File: config.mk
export PLATFORM = ihp-sg13g2
export DESIGN_NAME = alu_iter_flat
export DESIGN_NICKNAME = d
export VERILOG_FILES = /design/src/rtl/alu_iter_pkg.sv /design/src/rtl/alu_iter_if.sv /design/src/rtl/alu_iter_step.sv /design/src/rtl/alu_iter.sv /design/src/flat_wrapper.sv
export SDC_FILE = /design/constraint.sdc
export NUM_CORES = 1
export LEC_CHECK = 0
export ABC_AREA = 1
export BUFFER_PORTS_ARGS = -buffer_cell sg13g2_buf_2
export CAP_MARGIN = 10
export CELL_PAD_IN_SITES_DETAIL_PLACEMENT = 1
export CELL_PAD_IN_SITES_GLOBAL_PLACEMENT = 2
export CORE_AREA = 18 18 222 225
export DETAILED_ROUTE_END_ITERATION = 6
export DIE_AREA = 0 0 240 243
export PLACE_DENSITY = 0.95
export SYNTH_ARGS = -nofsm -noshare
export SYNTH_HDL_FRONTEND = slang
export SYNTH_SLANG_ARGS = --single-unit
File: constraint.sdc
create_clock -name clk -period 11.55 [get_ports clk]
set_clock_uncertainty 0.05 [all_clocks]
set_input_delay 2.31 -clock clk [delete_from_list [all_inputs] [get_ports clk]]
set_output_delay 2.31 -clock clk [all_outputs]
set_load 0.1 [all_outputs]
File: src/rtl/alu_iter_pkg.sv
// Shared types and funct3 encodings for the iterative execute unit.
// FSM states are plain constants so older netlists keep their encoding.
package alu_iter_pkg;

    typedef logic [1:0] alu_state_t;

    localparam alu_state_t IDLE  = 2'd0;
    localparam alu_state_t SHIFT = 2'd1;
    localparam alu_state_t MUL   = 2'd2;

    localparam logic [2:0] FUNC_ADD  = 3'b000;
    localparam logic [2:0] FUNC_SLL  = 3'b001;
    localparam logic [2:0] FUNC_SLT  = 3'b010;
    localparam logic [2:0] FUNC_SLTU = 3'b011;
    localparam logic [2:0] FUNC_XOR  = 3'b100;
    localparam logic [2:0] FUNC_SR   = 3'b101;
    localparam logic [2:0] FUNC_OR   = 3'b110;
    localparam logic [2:0] FUNC_AND  = 3'b111;
    localparam logic [2:0] FUNC_MUL  = 3'b000;

    localparam logic [2:0] FUNC_BEQ  = 3'b000;
    localparam logic [2:0] FUNC_BNE  = 3'b001;
    localparam logic [2:0] FUNC_BLT  = 3'b100;
    localparam logic [2:0] FUNC_BGE  = 3'b101;
    localparam logic [2:0] FUNC_BLTU = 3'b110;
    localparam logic [2:0] FUNC_BGEU = 3'b111;

    localparam logic [2:0] FUNC_SH1ADD = 3'b010;
    localparam logic [2:0] FUNC_SH2ADD = 3'b100;
    localparam logic [2:0] FUNC_SH3ADD = 3'b110;

    function automatic logic isShadd(input logic [2:0] f3);
        return (f3 == FUNC_SH1ADD) || (f3 == FUNC_SH2ADD) || (f3 == FUNC_SH3ADD);
    endfunction

endpackage

File: src/rtl/alu_iter_if.sv
// Operand/result bundle between the datapath (master) and the execute unit (slave).
interface alu_iter_if #(
    parameter int XLEN = 32
);
    logic                    start;
    logic [2:0]              f3;
    logic                    arith_bit;
    logic                    branch;
    logic                    shadd;
    logic                    mul;
    logic [XLEN-1:0]         src_a;
    logic [XLEN-1:0]         src_b;
    logic [XLEN-1:0]         out;
    logic [$clog2(XLEN)-1:0] shamt_out;
    logic                    done;
    logic                    busy;

    modport master (
        output start, f3, arith_bit, branch, shadd, mul, src_a, src_b,
        input  out, shamt_out, done, busy
    );

    modport slave (
        input  start, f3, arith_bit, branch, shadd, mul, src_a, src_b,
        output out, shamt_out, done, busy
    );
endinterface

File: src/rtl/alu_iter_step.sv
// One iteration of the execute unit: a shifter limited to 0..SHIFT_STEP positions
// and the accumulate of one SHIFT_STEP-bit slice of the multiplier.
module alu_step #(
    parameter int XLEN       = 32,
    parameter int SHIFT_STEP = 1
)(
    input  logic [XLEN-1:0]         acc,
    input  logic [$clog2(XLEN)-1:0] amt,
    input  logic                    left,
    input  logic                    arith,
    input  logic [XLEN-1:0]         mcand,
    input  logic [SHIFT_STEP-1:0]   mbits,
    output logic [XLEN-1:0]         shifted,
    output logic [XLEN-1:0]         sum
);
    localparam int AW = $clog2(XLEN);

    logic [XLEN-1:0] pp;

    // Only constant shift distances up to SHIFT_STEP exist, so this is a small mux, not a barrel shifter.
    always_comb begin
        shifted = acc;
        for (int j = 1; j <= SHIFT_STEP; j++) begin
            if (amt == AW'(j)) begin
                if (left)
                    shifted = acc << j;
                else if (arith)
                    shifted = XLEN'($signed(acc) >>> j);
                else
                    shifted = acc >> j;
            end
        end
    end

    always_comb begin
        pp = '0;
        for (int i = 0; i < SHIFT_STEP; i++) begin
            if (mbits[i])
                pp = pp + (mcand << i);
        end
        sum = acc + pp;
    end

endmodule

File: src/rtl/alu_iter.sv
// Iterative integer execute unit: single-cycle ALU/branch/shadd ops plus
// multi-cycle shifts and an optional shift-add multiplier sharing one accumulator.
module alu_iter
    import alu_iter_pkg::*;
#(
    parameter int XLEN       = 32,
    parameter int SHIFT_STEP = 1,
    parameter bit SHADD_EN   = 1'b1,
    parameter bit MUL_EN     = 1'b0
)(
    input logic       clk,
    input logic       rst,
    alu_iter_if.slave bus
);
    localparam int AW = $clog2(XLEN);
    typedef logic [AW-1:0] sham_t;
    localparam sham_t STEP_AMT = sham_t'(SHIFT_STEP);

    alu_state_t      state;
    logic [XLEN-1:0] acc;
    logic [XLEN-1:0] mcand;
    logic [XLEN-1:0] mplier;
    sham_t           cnt;
    logic            dir_left;
    logic            arith;

    sham_t           shamt;
    sham_t           k;
    logic            use_branch, use_shadd, use_mul;
    logic            shift_go, mul_go, last_shift, last_mul, cmp;
    logic [XLEN-1:0] alu_res, branch_res, shadd_res, idle_res;
    logic [XLEN-1:0] shifted, sum, mplier_next;

    // Mode priority: branch, then shadd, then mul, then the plain ALU.
    assign shamt      = bus.src_b[AW-1:0];
    assign use_branch = bus.branch;
    assign use_shadd  = !bus.branch && SHADD_EN && bus.shadd;
    assign use_mul    = !bus.branch && !use_shadd && MUL_EN && bus.mul;
    assign shift_go   = bus.start && !use_branch && !use_shadd && !use_mul &&
                        ((bus.f3 == FUNC_SLL) || (bus.f3 == FUNC_SR)) && (shamt != '0);
    assign mul_go     = bus.start && use_mul && (bus.f3 == FUNC_MUL) && (bus.src_b != '0);

    always_comb begin
        cmp = 1'b0;
        case (bus.f3)
            FUNC_BEQ:  cmp = bus.src_a == bus.src_b;
            FUNC_BNE:  cmp = bus.src_a != bus.src_b;
            FUNC_BLT:  cmp = $signed(bus.src_a) < $signed(bus.src_b);
            FUNC_BGE:  cmp = $signed(bus.src_a) >= $signed(bus.src_b);
            FUNC_BLTU: cmp = bus.src_a < bus.src_b;
            FUNC_BGEU: cmp = bus.src_a >= bus.src_b;
            default:   cmp = 1'b0;
        endcase
        branch_res    = '0;
        branch_res[0] = cmp;
    end

    assign shadd_res = isShadd(bus.f3) ? (bus.src_a << bus.f3[2:1]) + bus.src_b : '0;

    // Shifts fall to the default arm: with shamt=0 the result is simply src_a.
    always_comb begin
        case (bus.f3)
            FUNC_ADD:  alu_res = bus.arith_bit ? bus.src_a - bus.src_b : bus.src_a + bus.src_b;
            FUNC_SLT:  alu_res = {{(XLEN-1){1'b0}}, $signed(bus.src_a) < $signed(bus.src_b)};
            FUNC_SLTU: alu_res = {{(XLEN-1){1'b0}}, bus.src_a < bus.src_b};
            FUNC_XOR:  alu_res = bus.src_a ^ bus.src_b;
            FUNC_OR:   alu_res = bus.src_a | bus.src_b;
            FUNC_AND:  alu_res = bus.src_a & bus.src_b;
            default:   alu_res = bus.src_a;
        endcase
    end

    assign idle_res    = use_branch ? branch_res :
                         use_shadd  ? shadd_res  :
                         use_mul    ? '0         : alu_res;

    assign k           = (cnt >= STEP_AMT) ? STEP_AMT : cnt;
    assign last_shift  = cnt <= STEP_AMT;
    assign mplier_next = mplier >> SHIFT_STEP;
    assign last_mul    = mplier_next == '0;

    alu_step #(
        .XLEN       (XLEN),
        .SHIFT_STEP (SHIFT_STEP)
    ) u_step (
        .acc     (acc),
        .amt     (k),
        .left    (dir_left),
        .arith   (arith),
        .mcand   (mcand),
        .mbits   (mplier[SHIFT_STEP-1:0]),
        .shifted (shifted),
        .sum     (sum)
    );

    // The final iteration's result is combinational so done lines up with the last step.
    always_comb begin
        bus.out       = idle_res;
        bus.done      = !(shift_go || mul_go);
        bus.busy      = 1'b0;
        bus.shamt_out = '0;
        case (state)
            SHIFT: begin
                bus.out       = shifted;
                bus.done      = last_shift;
                bus.busy      = 1'b1;
                bus.shamt_out = cnt;
            end
            MUL: begin
                bus.out  = sum;
                bus.done = last_mul;
                bus.busy = 1'b1;
            end
            default: ;
        endcase
    end

    always_ff @(posedge clk) begin
        if (rst) begin
            state    <= IDLE;
            acc      <= '0;
            cnt      <= '0;
            mcand    <= '0;
            mplier   <= '0;
            dir_left <= 1'b0;
            arith    <= 1'b0;
        end else begin
            case (state)
                IDLE: begin
                    if (shift_go) begin
                        acc      <= bus.src_a;
                        cnt      <= shamt;
                        dir_left <= bus.f3 == FUNC_SLL;
                        arith    <= bus.arith_bit && (bus.f3 == FUNC_SR);
                        state    <= SHIFT;
                    end else if (mul_go) begin
                        acc    <= '0;
                        mcand  <= bus.src_a;
                        mplier <= bus.src_b;
                        state  <= MUL;
                    end
                end
                SHIFT: begin
                    acc <= shifted;
                    cnt <= cnt - k;
                    if (last_shift)
                        state <= IDLE;
                end
                MUL: begin
                    acc    <= sum;
                    mcand  <= mcand << SHIFT_STEP;
                    mplier <= mplier_next;
                    if (last_mul)
                        state <= IDLE;
                end
                default: state <= IDLE;
            endcase
        end
    end

endmodule

File: src/flat_wrapper.sv
// flat-port wrapper written by rule: the top's interface ports become plain ports
module alu_iter_flat import alu_iter_pkg::*;
#(
    parameter int XLEN       = 32,
    parameter int SHIFT_STEP = 1,
    parameter bit SHADD_EN   = 1'b1,
    parameter bit MUL_EN     = 1'b0
)
  (clk, rst, bus_start, bus_f3, bus_arith_bit, bus_branch, bus_shadd, bus_mul, bus_src_a, bus_src_b, bus_out, bus_shamt_out, bus_done, bus_busy);
  alu_iter_if #(.XLEN(XLEN)) bus_i ();
  input logic clk;
  input logic rst;
  input wire logic [$bits(bus_i.start)-1:0] bus_start;
  input wire logic [$bits(bus_i.f3)-1:0] bus_f3;
  input wire logic [$bits(bus_i.arith_bit)-1:0] bus_arith_bit;
  input wire logic [$bits(bus_i.branch)-1:0] bus_branch;
  input wire logic [$bits(bus_i.shadd)-1:0] bus_shadd;
  input wire logic [$bits(bus_i.mul)-1:0] bus_mul;
  input wire logic [$bits(bus_i.src_a)-1:0] bus_src_a;
  input wire logic [$bits(bus_i.src_b)-1:0] bus_src_b;
  output wire logic [$bits(bus_i.out)-1:0] bus_out;
  output wire logic [$bits(bus_i.shamt_out)-1:0] bus_shamt_out;
  output wire logic [$bits(bus_i.done)-1:0] bus_done;
  output wire logic [$bits(bus_i.busy)-1:0] bus_busy;
  assign bus_i.start = bus_start;
  assign bus_i.f3 = bus_f3;
  assign bus_i.arith_bit = bus_arith_bit;
  assign bus_i.branch = bus_branch;
  assign bus_i.shadd = bus_shadd;
  assign bus_i.mul = bus_mul;
  assign bus_i.src_a = bus_src_a;
  assign bus_i.src_b = bus_src_b;
  assign bus_out = bus_i.out;
  assign bus_shamt_out = bus_i.shamt_out;
  assign bus_done = bus_i.done;
  assign bus_busy = bus_i.busy;
  alu_iter #(.XLEN(XLEN), .SHIFT_STEP(SHIFT_STEP), .SHADD_EN(SHADD_EN), .MUL_EN(MUL_EN)) u_core (.clk(clk), .rst(rst), .bus(bus_i));
endmodule
==> results.md, run 1 <==
* Die Height at 243 um
* Routed wire length at 49.31 mm
* Share of cells above drive strength 1 at 9.601%
* Worst-Margin Slew at 0.6203 ns
* Root Driver: buf_8
* Clock period minus worst slack at 8.391 ns
* Min-Delay Path Class: reg2reg
* Wl on Metal2 at 25.46 mm
* Post-synthesis xor/xnor area fraction at 1.763%
* # Taps at 0
* R2r endpoint: u_core.acc[24]
* Simple-gate share of the synthesized area at 39.46%
* Worst r2r src: u_core.cnt[2]
* First-pass GRT wire length at 76.61 mm
* Clk pin slew, worst setup/hold paths at 0.04 ns
* CTS tree: done
* ANT nets after route at 0
* Run status: finished, final reports clean
* Gp weighted congestion at 0.4962
* Max-cap violations at 0
* Final #Nets at 1857
* Drt pass-1 iters at 4
* Most frequent cells in the layout: nand2_1, nor2_1, a21oi_1
* Cells after Synth at 1623
* Switching Fraction at 41.72%
* Fin. Hold Viols at 0
* Static leakage at 1385 nW
* Starting Density at 37.67%
* Hold Startpoint: u_core.arith
* Die X at 240 um
* Synth Flop Type: dfrbpq_1
* CP top delay family: simple AND/OR/NAND/NOR gates
* Fin Setup TNS at 0 ns
* Total power per unit cell area at 33.58 nW/um^2
* PortBufs at 111
* Remaining DRCs at 0
* Warnings, synthesis at 1
* Metal4 WL at 1.591 mm
* CP max stage cell: mux2_2
* RSZ-0062 raised after global routing: no
* Sw power at 0.0002364 W
* Internal at 0.0003290 W
* Worst R2R Path Depth at 10
* Compound-Gate Fraction of Synth Area at 29.66%
* Hold endpoint: u_core.arith
* Row count at 54
* # fillers at 3542
* Vias per cell at 6.253
* Slew Viols, Final at 0
* Seq/Total Area, Yosys at 12.52%
* H-Tree Level Count at 3
* Worst skew pair latency at 0.19 ns
* Synth Register Bits at 40
* Crit-path max FO at 8
* All-layer global routing usage at 11.14%
* Area grow syn2layout at 7.849%
* Max incr delay on CP at 0.24 ns
* Req. time, crit path at 9.19 ns
* Final setup vio count at 0
* R2r setup slk at 9.56 ns
* Combinational share of power at 46.5%
* Sequential power share at 34.0%
* Clock sink count at 40
* Core ar. at 41540 um^2
* Ant diodes at 0
* Routed wl Metal3 at 22.26 mm
* Vias in the first global route at 11520
* Worst hold path depth at 2
* Top cells by area, synth: a21oi_1, nand2_1, dfrbpq_1, nor2_1, o21ai_1
* Fmax at 119.2 MHz
* Antenna violations before repair at 0
* Post-DR wirelength/cell at 27.69 um
* Syn_area_per_cell at 9.642 um^2
* Clock network power share at 19.5%
* Slew HR at 75.26%
* Largest net degree at the start of global routing at 9
* Maximum vdd drop at 0.9412 mV
* Setup Crit Path Kind: in2out
* Die Area at 58320 um^2
* Cell taking the most area after synthesis: a21oi_1
* Mux contribution to synthesized area at 4.151%
* Max-fanout violation count at 0
* Hpwl dp at 41.49 mm
* Clock Path Buffers at 2
* Worst path most repeated cell: nand2_2
* Startpoint types: primary input
* Crit path buf inv count at 5
* Total CTS buffers at 9
* GR Overflow Total at 0
* Largest family of logic cells by synthesized area: simple AND/OR/NAND/NOR gates
* Post-CTS Setup Inserts at 0
* Synthesized cell area at 15650 um^2
* Synth top area share at 13.45%
* Count of boundary I/O pins at 113
* Crit share post-route at 72.65%
* Most common cell after layout, fill and taps aside: nand2_1
* Cts hold-fix bufs at 0
* Distinct cells, synth at 35
* Pwr Total at 0.0005668 W
* DR vias at 11140
* Post-CTS sizing at 0
* CP arrival at 6.03 ns
* CP Capture Type: output pin
* DRT iter0 DRCs at 624
-- power by group through the flow --
stage                     registers (W)  logic (W)  clock network, W
after floorplan                0.000194   0.000195                 0
final                          0.000193   0.000263          0.000111
after global routing           0.000193   0.000291          0.000121
after detailed placement       0.000195   0.000260                 0
after CTS                      0.000192   0.000261          0.000114
after global placement         0.000194   0.000253                 0
-- layout make-up --
type / instances / area [um^2] / area share, %
Tie cell: 40 / 290.3 / 1.720
Sequential cell: 40 / 1960 / 11.61
Timing Repair Buffer: 203 / 1675 / 9.923
Clock buffer: 9 / 212.3 / 1.258
Multi-Input combinational cell: 1312 / 11740 / 69.58
Inverter: 177 / 997.9 / 5.913
-- tightest hold or removal path, cell delays in order (launching register included) --
cell	delay, ns
dfrbpq_1	0.19
nand2_1	0.04
a21oi_1	0.06
-- metal layers --
metal	global-route usage (%)	part of all wire, %	vias up
Metal1	-	-	5671
Metal3	17.92	45	222
Metal4	0.1295	3.2	0
Metal5	0	0	-
Metal2	27.65	52	5243
-- flip-flops by register name (all words and copies together), names as in the netlist --
name	cells
u_core.cnt	5
u_core.state	1
u_core.arith	1
u_core.acc	32
u_core.dir_left	1
-- kinds of logic (layout without fill, tap and decap cells) --
group,after synthesis,count (layout)
multiplexers,35,35
AND/OR/NAND/NOR,767,767
flip-flops,40,40
buffers and inverters,270,389
AO/OA/AOI/OAI,491,491
other,1,40
XOR/XNOR,19,19
-- through the flow --
| stage | cells | hold slack, ns | util [%] | setup WS (ns) | instance area, um^2 |
|---|---|---|---|---|---|
| 3_5_place_dp | 1772 | 0.2627 | 40.12 | 3.157 | 16670 |
| 3_3_place_gp | 1772 | 0.2483 | 40.12 | 3.270 | 16670 |
| 5_1_grt | 1781 | 0.2993 | 40.63 | 2.676 | 16880 |
| 6_report | 1781 | 0.2717 | 40.63 | 3.159 | 16880 |
| 4_1_cts | 1781 | 0.2759 | 40.63 | 3.148 | 16880 |
| 2_1_floorplan | 1662 | 0.2337 | - | 3.673 | 15930 |
-- worst max path at each step --
stage,start,to,slack [ns],cells after the start
after floorplan,bus_f3[1],bus_out[28],3.67,35
after global placement,bus_f3[2],bus_out[31],3.27,38
after detailed placement,bus_f3[2],bus_out[31],3.16,38
after CTS,bus_f3[2],bus_out[31],3.15,38
after global routing,bus_f3[2],bus_out[31],2.68,38
final,bus_f3[2],bus_out[30],3.16,37
-- cells in the mapped netlist (3+ instances only) --
library cell,number
o21ai_1,191
a221oi_1,14
nand3_1,77
a21oi_1,232
nand2b_1,40
dfrbpq_1,40
nor3_1,9
buf_8,11
mux2_1,27
nor2_1,240
nor2b_1,44
xnor2_1,16
nand2_2,33
mux2_2,8
and2_1,17
nand4_1,8
a21oi_2,3
nand3b_1,18
a22oi_1,49
inv_1,172
xor2_1,3
nand2_1,276
buf_1,77
Note: power is estimated with default switching activity, not from simulation.
==> run 2, diff against run 1 <==
--- a/config.mk
+++ b/config.mk
@@ -10,10 +10,10 @@
 export CAP_MARGIN = 10
 export CELL_PAD_IN_SITES_DETAIL_PLACEMENT = 1
 export CELL_PAD_IN_SITES_GLOBAL_PLACEMENT = 2
-export CORE_AREA = 18 18 222 225
+export CORE_AREA = 18 18 231 234
 export DETAILED_ROUTE_END_ITERATION = 6
-export DIE_AREA = 0 0 240 243
-export PLACE_DENSITY = 0.95
+export DIE_AREA = 0 0 249 252
+export PLACE_DENSITY = 0.9
 export SYNTH_ARGS = -nofsm -noshare
 export SYNTH_HDL_FRONTEND = slang
 export SYNTH_SLANG_ARGS = --single-unit
==> constraint.sdc (replaced) <==
create_clock -name clk -period 8.3 [get_ports clk]
set_clock_uncertainty 0.05 [all_clocks]
set_input_delay 1.66 -clock clk [delete_from_list [all_inputs] [get_ports clk]]
set_output_delay 1.66 -clock clk [all_outputs]
set_load 0.1 [all_outputs]
==> run 2 against run 1 <==
  * Power increased by 38%
  * Clock-buffer cell count did not move
  * Register-to-register slack worse by 3.3 ns
  * Core utilization shrank 3.1 points
  * Non-clock buffer count did not move
  * Sequential power grew 39%
  * First-iteration DRC count fell by 17%
  * Flip-flop and latch count unchanged
  * Critical path type unchanged
  * Critical endpoint unchanged
  * Largest power group unchanged
==> results.md, run 2 (synthesized netlist as in run 1, its figures left out) <==
* Wl on Metal2 at 25.50 mm (+0.15%)
* First-pass GRT wire length at 76.08 mm (-0.70%)
* Req. time, crit path at 6.59 ns (-2.60 ns)
* Crit-path max FO at 8 (unchanged)
* Die X at 249 um (+3.8%)
* H-Tree Level Count at 3 (unchanged)
* Post-CTS Setup Inserts at 0 (unchanged)
* Most frequent cells in the layout: nand2_1, nor2_1, a21oi_1
* Total power per unit cell area at 46.48 nW/um^2 (+38%)
* Slew Viols, Final at 0 (unchanged)
* GR peak layer: Metal2
* RSZ-0062 raised after global routing: no
* CP arrival at 5.52 ns (-0.51 ns)
* Die Height at 252 um (+3.7%)
* Metal4 WL at 1.437 mm (-9.7%)
* R2r setup slk at 6.23 ns (-3.33 ns)
* Area grow syn2layout at 7.849% (unchanged)
* Startpoint types: primary input
* Max-cap violations at 0 (unchanged)
* Total CTS buffers at 9 (unchanged)
* CTS tree: done
* Static leakage at 1608 nW (+16%)
* Max incr delay on CP at 0.23 ns (about the same)
* Fin. Hold Viols at 0 (unchanged)
* Ant diodes at 0 (unchanged)
* GR Util Metal4 at 0.1563% (+0.027 points)
* Clock Path Buffers at 2 (unchanged)
* Most common cell after layout, fill and taps aside: nand2_1
* CP Capture Type: output pin
* ANT nets after route at 0 (unchanged)
* All-layer global routing usage at 10.18% (-0.97 points)
* GR Overflow Total at 0 (unchanged)
* Fin Setup TNS at 0 ns (unchanged)
* Run status: finished, final reports clean
* Clock period minus worst slack at 7.225 ns
* Routed wire length at 49.31 mm (about the same)
* Row count at 56 (+3.7%)
* Vias per cell at 6.188 (-1.0%)
* Vias in the first global route at 11320 (-1.8%)
* Share of cells above drive strength 1 at 9.601% (unchanged)
* Post-DR wirelength/cell at 27.69 um (about the same)
* Largest net degree at the start of global routing at 9 (unchanged)
* DRT iter0 DRCs at 520 (-17%)
* Final #Nets at 1857 (unchanged)
* CP top delay family: simple AND/OR/NAND/NOR gates
* # Taps at 0 (unchanged)
* Register with the most flip-flops: u_core.acc
* Slew HR at 75.16% (-0.096 points)
* Final setup vio count at 0 (unchanged)
* CP max stage cell: buf_1
* PortBufs at 111 (unchanged)
* Largest regs: u_core.acc (32), u_core.cnt (5)
* Setup Crit Path Kind: in2out
* Min-Delay Path Class: reg2reg
* Starting Density at 34.77% (-2.9 points)
* Gp weighted congestion at 0.4924 (-0.77%)
* Pwr Total at 0.0007844 W (+38%)
* Largest register FFs at 32 (unchanged)
* Max-fanout violation count at 0 (unchanged)
* DR vias at 11020 (-1.0%)
* Clk pin slew, worst setup/hold paths at 0.03 ns (about the same)
* Routed wl Metal3 at 22.37 mm (+0.53%)
* Core ar. at 45010 um^2 (+8.4%)
* Crit path buf inv count at 5 (unchanged)
* Drt pass-1 iters at 4 (unchanged)
* Cts hold-fix bufs at 0 (unchanged)
* Remaining DRCs at 0 (unchanged)
* # fillers at 3782 (+6.8%)
* Count of boundary I/O pins at 113 (unchanged)
* Fmax at 138.4 MHz
* Post-CTS sizing at 0 (unchanged)
* Worst skew pair latency at 0.19 ns (about the same)
* Die Area at 62750 um^2 (+7.6%)
* Clock sink count at 40 (unchanged)
* Maximum vdd drop at 0.8703 mV (-7.5%)
* Worst-Margin Slew at 0.6227 ns (+0.002403 ns)
* Crit share post-route at 87.05%
* Grt Metal2 use at 24.44% (-3.2 points)
* Metal3 usage at 16.81% (-1.1 points)
* Hpwl dp at 41.86 mm (+0.90%)
* Antenna violations before repair at 0 (unchanged)
* Root Driver: buf_8
* Worst path most repeated cell: nand2_2
[run 2: path summary, 6_finish.rpt]
kind | to | from | cells after the start
worst max-delay path | bus_out[30] | bus_f3[2] | 40
worst min-delay path | u_core.arith | u_core.arith | 2
worst max register to register | u_core.acc[14] | u_core.cnt[2] | 10
worst min register to register | u_core.arith | u_core.arith | 2
[run 2: power by group]
part	total, W	switching (W)	internal (W)
registers	0.000268	0.00000244	0.000266
logic	0.000365	0.000253	0.000112
clock network	0.000151	0.0000698	0.0000799
total	0.000784	0.000325	0.000458
[run 2: cell type report]
cell class | instances | area (um^2) | area share (%)
tie cells | 40 | 290.3 | 1.720
repair buffers | 203 | 1675 | 9.923
flip-flops and latches | 40 | 1960 | 11.61
multi-input cells | 1312 | 11740 | 69.58
clock buffers | 9 | 212.3 | 1.258
inverters | 177 | 997.9 | 5.913
[run 2: tightest hold or removal path, delay by kind of cell, from the launching register on]
family,cells,cell delay (ns)
compound gates,1,0.06
flops,1,0.18
simple gates,1,0.04
[run 2: through the flow]
stage | util (%) | hold WS (ns) | instances | instance area (um^2) | setup WS [ns]
finish | 37.50 | 0.2714 | 1781 | 16880 | 1.075
global route | 37.50 | 0.2932 | 1781 | 16880 | 0.6665
detailed placement | 37.02 | 0.2648 | 1772 | 16670 | 1.120
floorplan | - | 0.2337 | 1662 | 15930 | 1.723
CTS | 37.50 | 0.2743 | 1781 | 16880 | 1.108
global placement | 37.02 | 0.2587 | 1772 | 16670 | 1.257
[run 2: routing by layer]
metal / share of wire [%] / vias up
Metal1: - / 5678
Metal2: 52 / 5159
Metal3: 45 / 183
Metal4: 2.9 / 0
Metal5: 0 / -
==> run 3, diff against run 2 <==
--- a/config.mk
+++ b/config.mk
@@ -5,15 +5,16 @@
 export SDC_FILE = /design/constraint.sdc
 export NUM_CORES = 1
 export LEC_CHECK = 0
-export ABC_AREA = 1
+export ABC_AREA = 0
 export BUFFER_PORTS_ARGS = -buffer_cell sg13g2_buf_2
 export CAP_MARGIN = 10
 export CELL_PAD_IN_SITES_DETAIL_PLACEMENT = 1
 export CELL_PAD_IN_SITES_GLOBAL_PLACEMENT = 2
-export CORE_AREA = 18 18 231 234
+export CORE_AREA = 18 18 344 185
+export CTS_BUF_LIST = sg13g2_buf_2 sg13g2_buf_4 sg13g2_buf_8
 export DETAILED_ROUTE_END_ITERATION = 6
-export DIE_AREA = 0 0 249 252
-export PLACE_DENSITY = 0.9
+export DIE_AREA = 0 0 362 203
+export PLACE_DENSITY = 0.91
 export SYNTH_ARGS = -nofsm -noshare
 export SYNTH_HDL_FRONTEND = slang
 export SYNTH_SLANG_ARGS = --single-unit
==> run 3 against run 2 <==
  * Fmax barely moved
  * Combinational power rose by 30%
  * Sequential power barely moved
  * Worst setup slack improved by 0.0028 ns
  * Clock-buffer cell count did not move
  * Cell area rose by 20%
  * Synthesized cell count rose by 16%
  * Non-clock buffer count rose by 92
  * First-iteration DRC count rose by 57%
  * Die area rose by 17%
  * Largest power group unchanged
  * Highest routed layer is now Metal5
==> results.md, run 3 <==
* Sequential power share at 30.3% (-3.9 points)
* Count leader, synth: o21ai_1
* Run status: finished, final reports clean
* Post-CTS Setup Inserts at 0 (unchanged)
* Worst-Margin Slew at 0.7340 ns (+0.1113 ns)
* Worst R2R Path Depth at 9 (-1)
* Slew Viols, Final at 0 (unchanged)
* Ant diodes at 0 (unchanged)
* Synth Flop Type: dfrbpq_1
* Final setup vio count at 0 (unchanged)
* Req. time, crit path at 6.59 ns (about the same)
* Clock network power share at 15.9% (-3.4 points)
* CP Capture Type: output pin
* Share of cells above drive strength 1 at 6.269% (-3.3 points)
* Combinational share of power at 53.8% (+7.2 points)
* Clock Path Buffers at 2 (unchanged)
* RSZ-0062 raised after global routing: no
* Hold endpoint: u_core.arith
* Max incr delay on CP at 0.38 ns (+0.15 ns)
* Register with the most flip-flops: u_core.acc
* Seq/Total Area, Yosys at 10.04% (-2.5 points)
* R2r setup slk at 6.34 ns (+0.11 ns)
* Syn_area_per_cell at 10.39 um^2 (+7.7%)
* Maximum vdd drop at 1.362 mV (+57%)
* Die Height at 203 um (-19%)
* Cts hold-fix bufs at 0 (unchanged)
* PortBufs at 111 (unchanged)
* DRT iter0 DRCs at 819 (+57%)
* Area grow syn2layout at 3.392%
* Fmax at 138.5 MHz (about the same)
* Crit path buf inv count at 3 (-2)
* Synth Register Bits at 40 (unchanged)
* Static leakage at 1902 nW (+18%)
* All-layer global routing usage at 10.56% (+0.38 points)
* Fin Setup TNS at 0 ns (unchanged)
* Antenna violations before repair at 0 (unchanged)
* CP arrival at 5.51 ns (about the same)
* Clock period minus worst slack at 7.223 ns (-0.002780 ns)
* Min-Delay Path Class: reg2reg
* Worst skew pair latency at 0.18 ns (about the same)
* Worst r2r src: u_core.cnt[3]
* Count of boundary I/O pins at 113 (unchanged)
* Row count at 43 (-23%)
* Total CTS buffers at 9 (unchanged)
* Core ar. at 52900 um^2 (+18%)
* Dpl cells at 1953 (+10%)
* CP max stage cell: mux4_1
* Clk pin slew, worst setup/hold paths at 0.03 ns (about the same)
* Largest regs: u_core.acc (32), u_core.cnt (5)
* Setup Crit Path Kind: in2out
* Pwr Total at 0.0008833 W (+13%)
* Remaining DRCs at 0 (unchanged)
* Most instantiated cells after synthesis: o21ai_1, a21oi_1, nor2_1
* Mux contribution to synthesized area at 9.303% (+5.2 points)
* Top cells by area, synth: o21ai_1, a21oi_1, dfrbpq_1, nor2_1, nand2_1
* Max-fanout violation count at 0 (unchanged)
* Largest net degree at the start of global routing at 9 (unchanged)
* Die X at 362 um (+45%)
* Synthesized cell area at 19520 um^2 (+25%)
* Post-synthesis xor/xnor area fraction at 5.279% (+3.5 points)
* Synth top area share at 10.69% (-2.8 points)
* Worst hold path depth at 2 (unchanged)
* Internal at 0.0005029 W (+9.8%)
* # Taps at 0 (unchanged)
* Fin. Hold Viols at 0 (unchanged)
* Startpoint types: primary input
* Warnings, synthesis at 1 (unchanged)
* Most common cell after layout, fill and taps aside: o21ai_1
* R2r endpoint: u_core.acc[21]
* Vias in the first global route at 13300 (+18%)
* Slew HR at 70.72% (-4.4 points)
* Clock sink count at 40 (unchanged)
* ANT nets after route at 0 (unchanged)
* CTS tree: done
* Hold Startpoint: u_core.arith
* DR vias at 13050 (+18%)
* Worst path cell trace: buf_2 -> buf_1 -> mux4_1 -> xnor2_1 -> nor3_1 -> nand2_1 -> o21ai_1 -> a221oi_1 -> o21ai_1 -> and4_1 -> nand2_1 -> o21ai_1 -> a221oi_1 -> o21ai_1 -> nand3_1 -> mux2_1 -> nand3_1 -> a21o_1 -> buf_2
* Sw power at 0.0003785 W (+16%)
* Total power per unit cell area at 43.76 nW/um^2 (-5.9%)
* Cells after Synth at 1880 (+16%)
* Final std cells w/o fill at 1962 (+10%)
* Crit-path max FO at 8 (unchanged)
* Largest register FFs at 32 (unchanged)
* Final #Nets at 2038 (+9.7%)
* Max-cap violations at 0 (unchanged)
* Vias per cell at 6.650 (+7.5%)
* CP top delay family: compound AO/OA/AOI/OAI gates
* Post-CTS sizing at 0 (unchanged)
* Most frequent cells in the layout: o21ai_1, a21oi_1, nor2_1
* First-pass GRT wire length at 93.09 mm (+22%)
* Simple-gate share of the synthesized area at 32.96% (-6.5 points)
* Gp weighted congestion at 0.4988 (+1.3%)
* Die Area at 73490 um^2 (+17%)
* GR Overflow Total at 0 (unchanged)
* Starting Density at 36.91% (+2.1 points)
* Switching Fraction at 42.85% (+1.4 points)
* Routed wire length at 61.45 mm (+25%)
* Hpwl dp at 51.50 mm (+23%)
* Root Driver: buf_8
* Compound-Gate Fraction of Synth Area at 29.35% (-0.31 points)
* Largest family of logic cells by synthesized area: simple AND/OR/NAND/NOR gates
* Cell taking the most area after synthesis: o21ai_1
* H-Tree Level Count at 3 (unchanged)
* Crit share post-route at 87.02% (about the same)
* Drt pass-1 iters at 5 (+1)
* Post-DR wirelength/cell at 31.32 um (+13%)
* Distinct cells, synth at 33 (-5.7%)
* Worst path most repeated cell: o21ai_1
## run 3: cell families after synthesis
family          Yosys count
flops                    40
compound gates          581
simple gates            770
other cells               1
xor+xnor                 71
mux                      88
buf+inv                 329
## run 3: metrics by stage
step / worst slack [ns] / util (%) / hold slack, ns / instance area, um^2
finish: 1.077 / 38.16 / 0.2545 / 20190
CTS: 1.111 / 38.16 / 0.2532 / 20190
detailed placement: 1.116 / 37.76 / 0.2442 / 19970
global route: 0.7434 / 38.16 / 0.2767 / 20190
floorplan: 1.804 / - / 0.2285 / 19810
global placement: 1.176 / 37.76 / 0.2399 / 19970
## run 3: how the worst max path moves through the flow
| stage | startpoint | cells past startpoint | slack, ns | endpoint |
|---|---|---|---|---|
| final | bus_f3[1] | 19 | 1.08 | bus_out[31] |
| after global routing | bus_f3[2] | 20 | 0.74 | bus_out[28] |
| after CTS | bus_f3[1] | 19 | 1.11 | bus_out[31] |
| after detailed placement | bus_f3[1] | 19 | 1.12 | bus_out[31] |
| after global placement | bus_f3[1] | 19 | 1.18 | bus_out[31] |
| after floorplan | bus_src_b[1] | 24 | 1.80 | bus_out[30] |
## run 3: area by class of cell
cell class	count	area (um^2)
Fill cell	4278	32710
Inverter	68	370.1
Tie cell	40	290.3
Clock buffer	9	212.3
Multi-Input combinational cell	1510	15010
Timing Repair Buffer	295	2342
Sequential cell	40	1960
## run 3: worst register-to-register path, delay by kind of cell, from the launching register on
family,cells,stage delay [ns]
simple gates,4,0.69
buf+inv,4,0.73
flops,1,0.21
compound gates,1,0.14
## run 3: power groups by stage
stage          logic (W)  clock network [W]  registers, W
6_report        0.000475           0.000140      0.000268
5_1_grt         0.000514           0.000149      0.000268
4_1_cts         0.000468           0.000142      0.000267
3_5_place_dp    0.000466                  0      0.000270
3_3_place_gp    0.000456                  0      0.000270
2_1_floorplan   0.000362                  0      0.000269
## run 3: metal layers
metal	vias up	wire length, um	global-route usage, %
Metal5	-	31	0
Metal4	6	1796	0.1044
Metal3	300	30010	18.60
Metal2	6166	29610	24.06
Metal1	6576	-	-
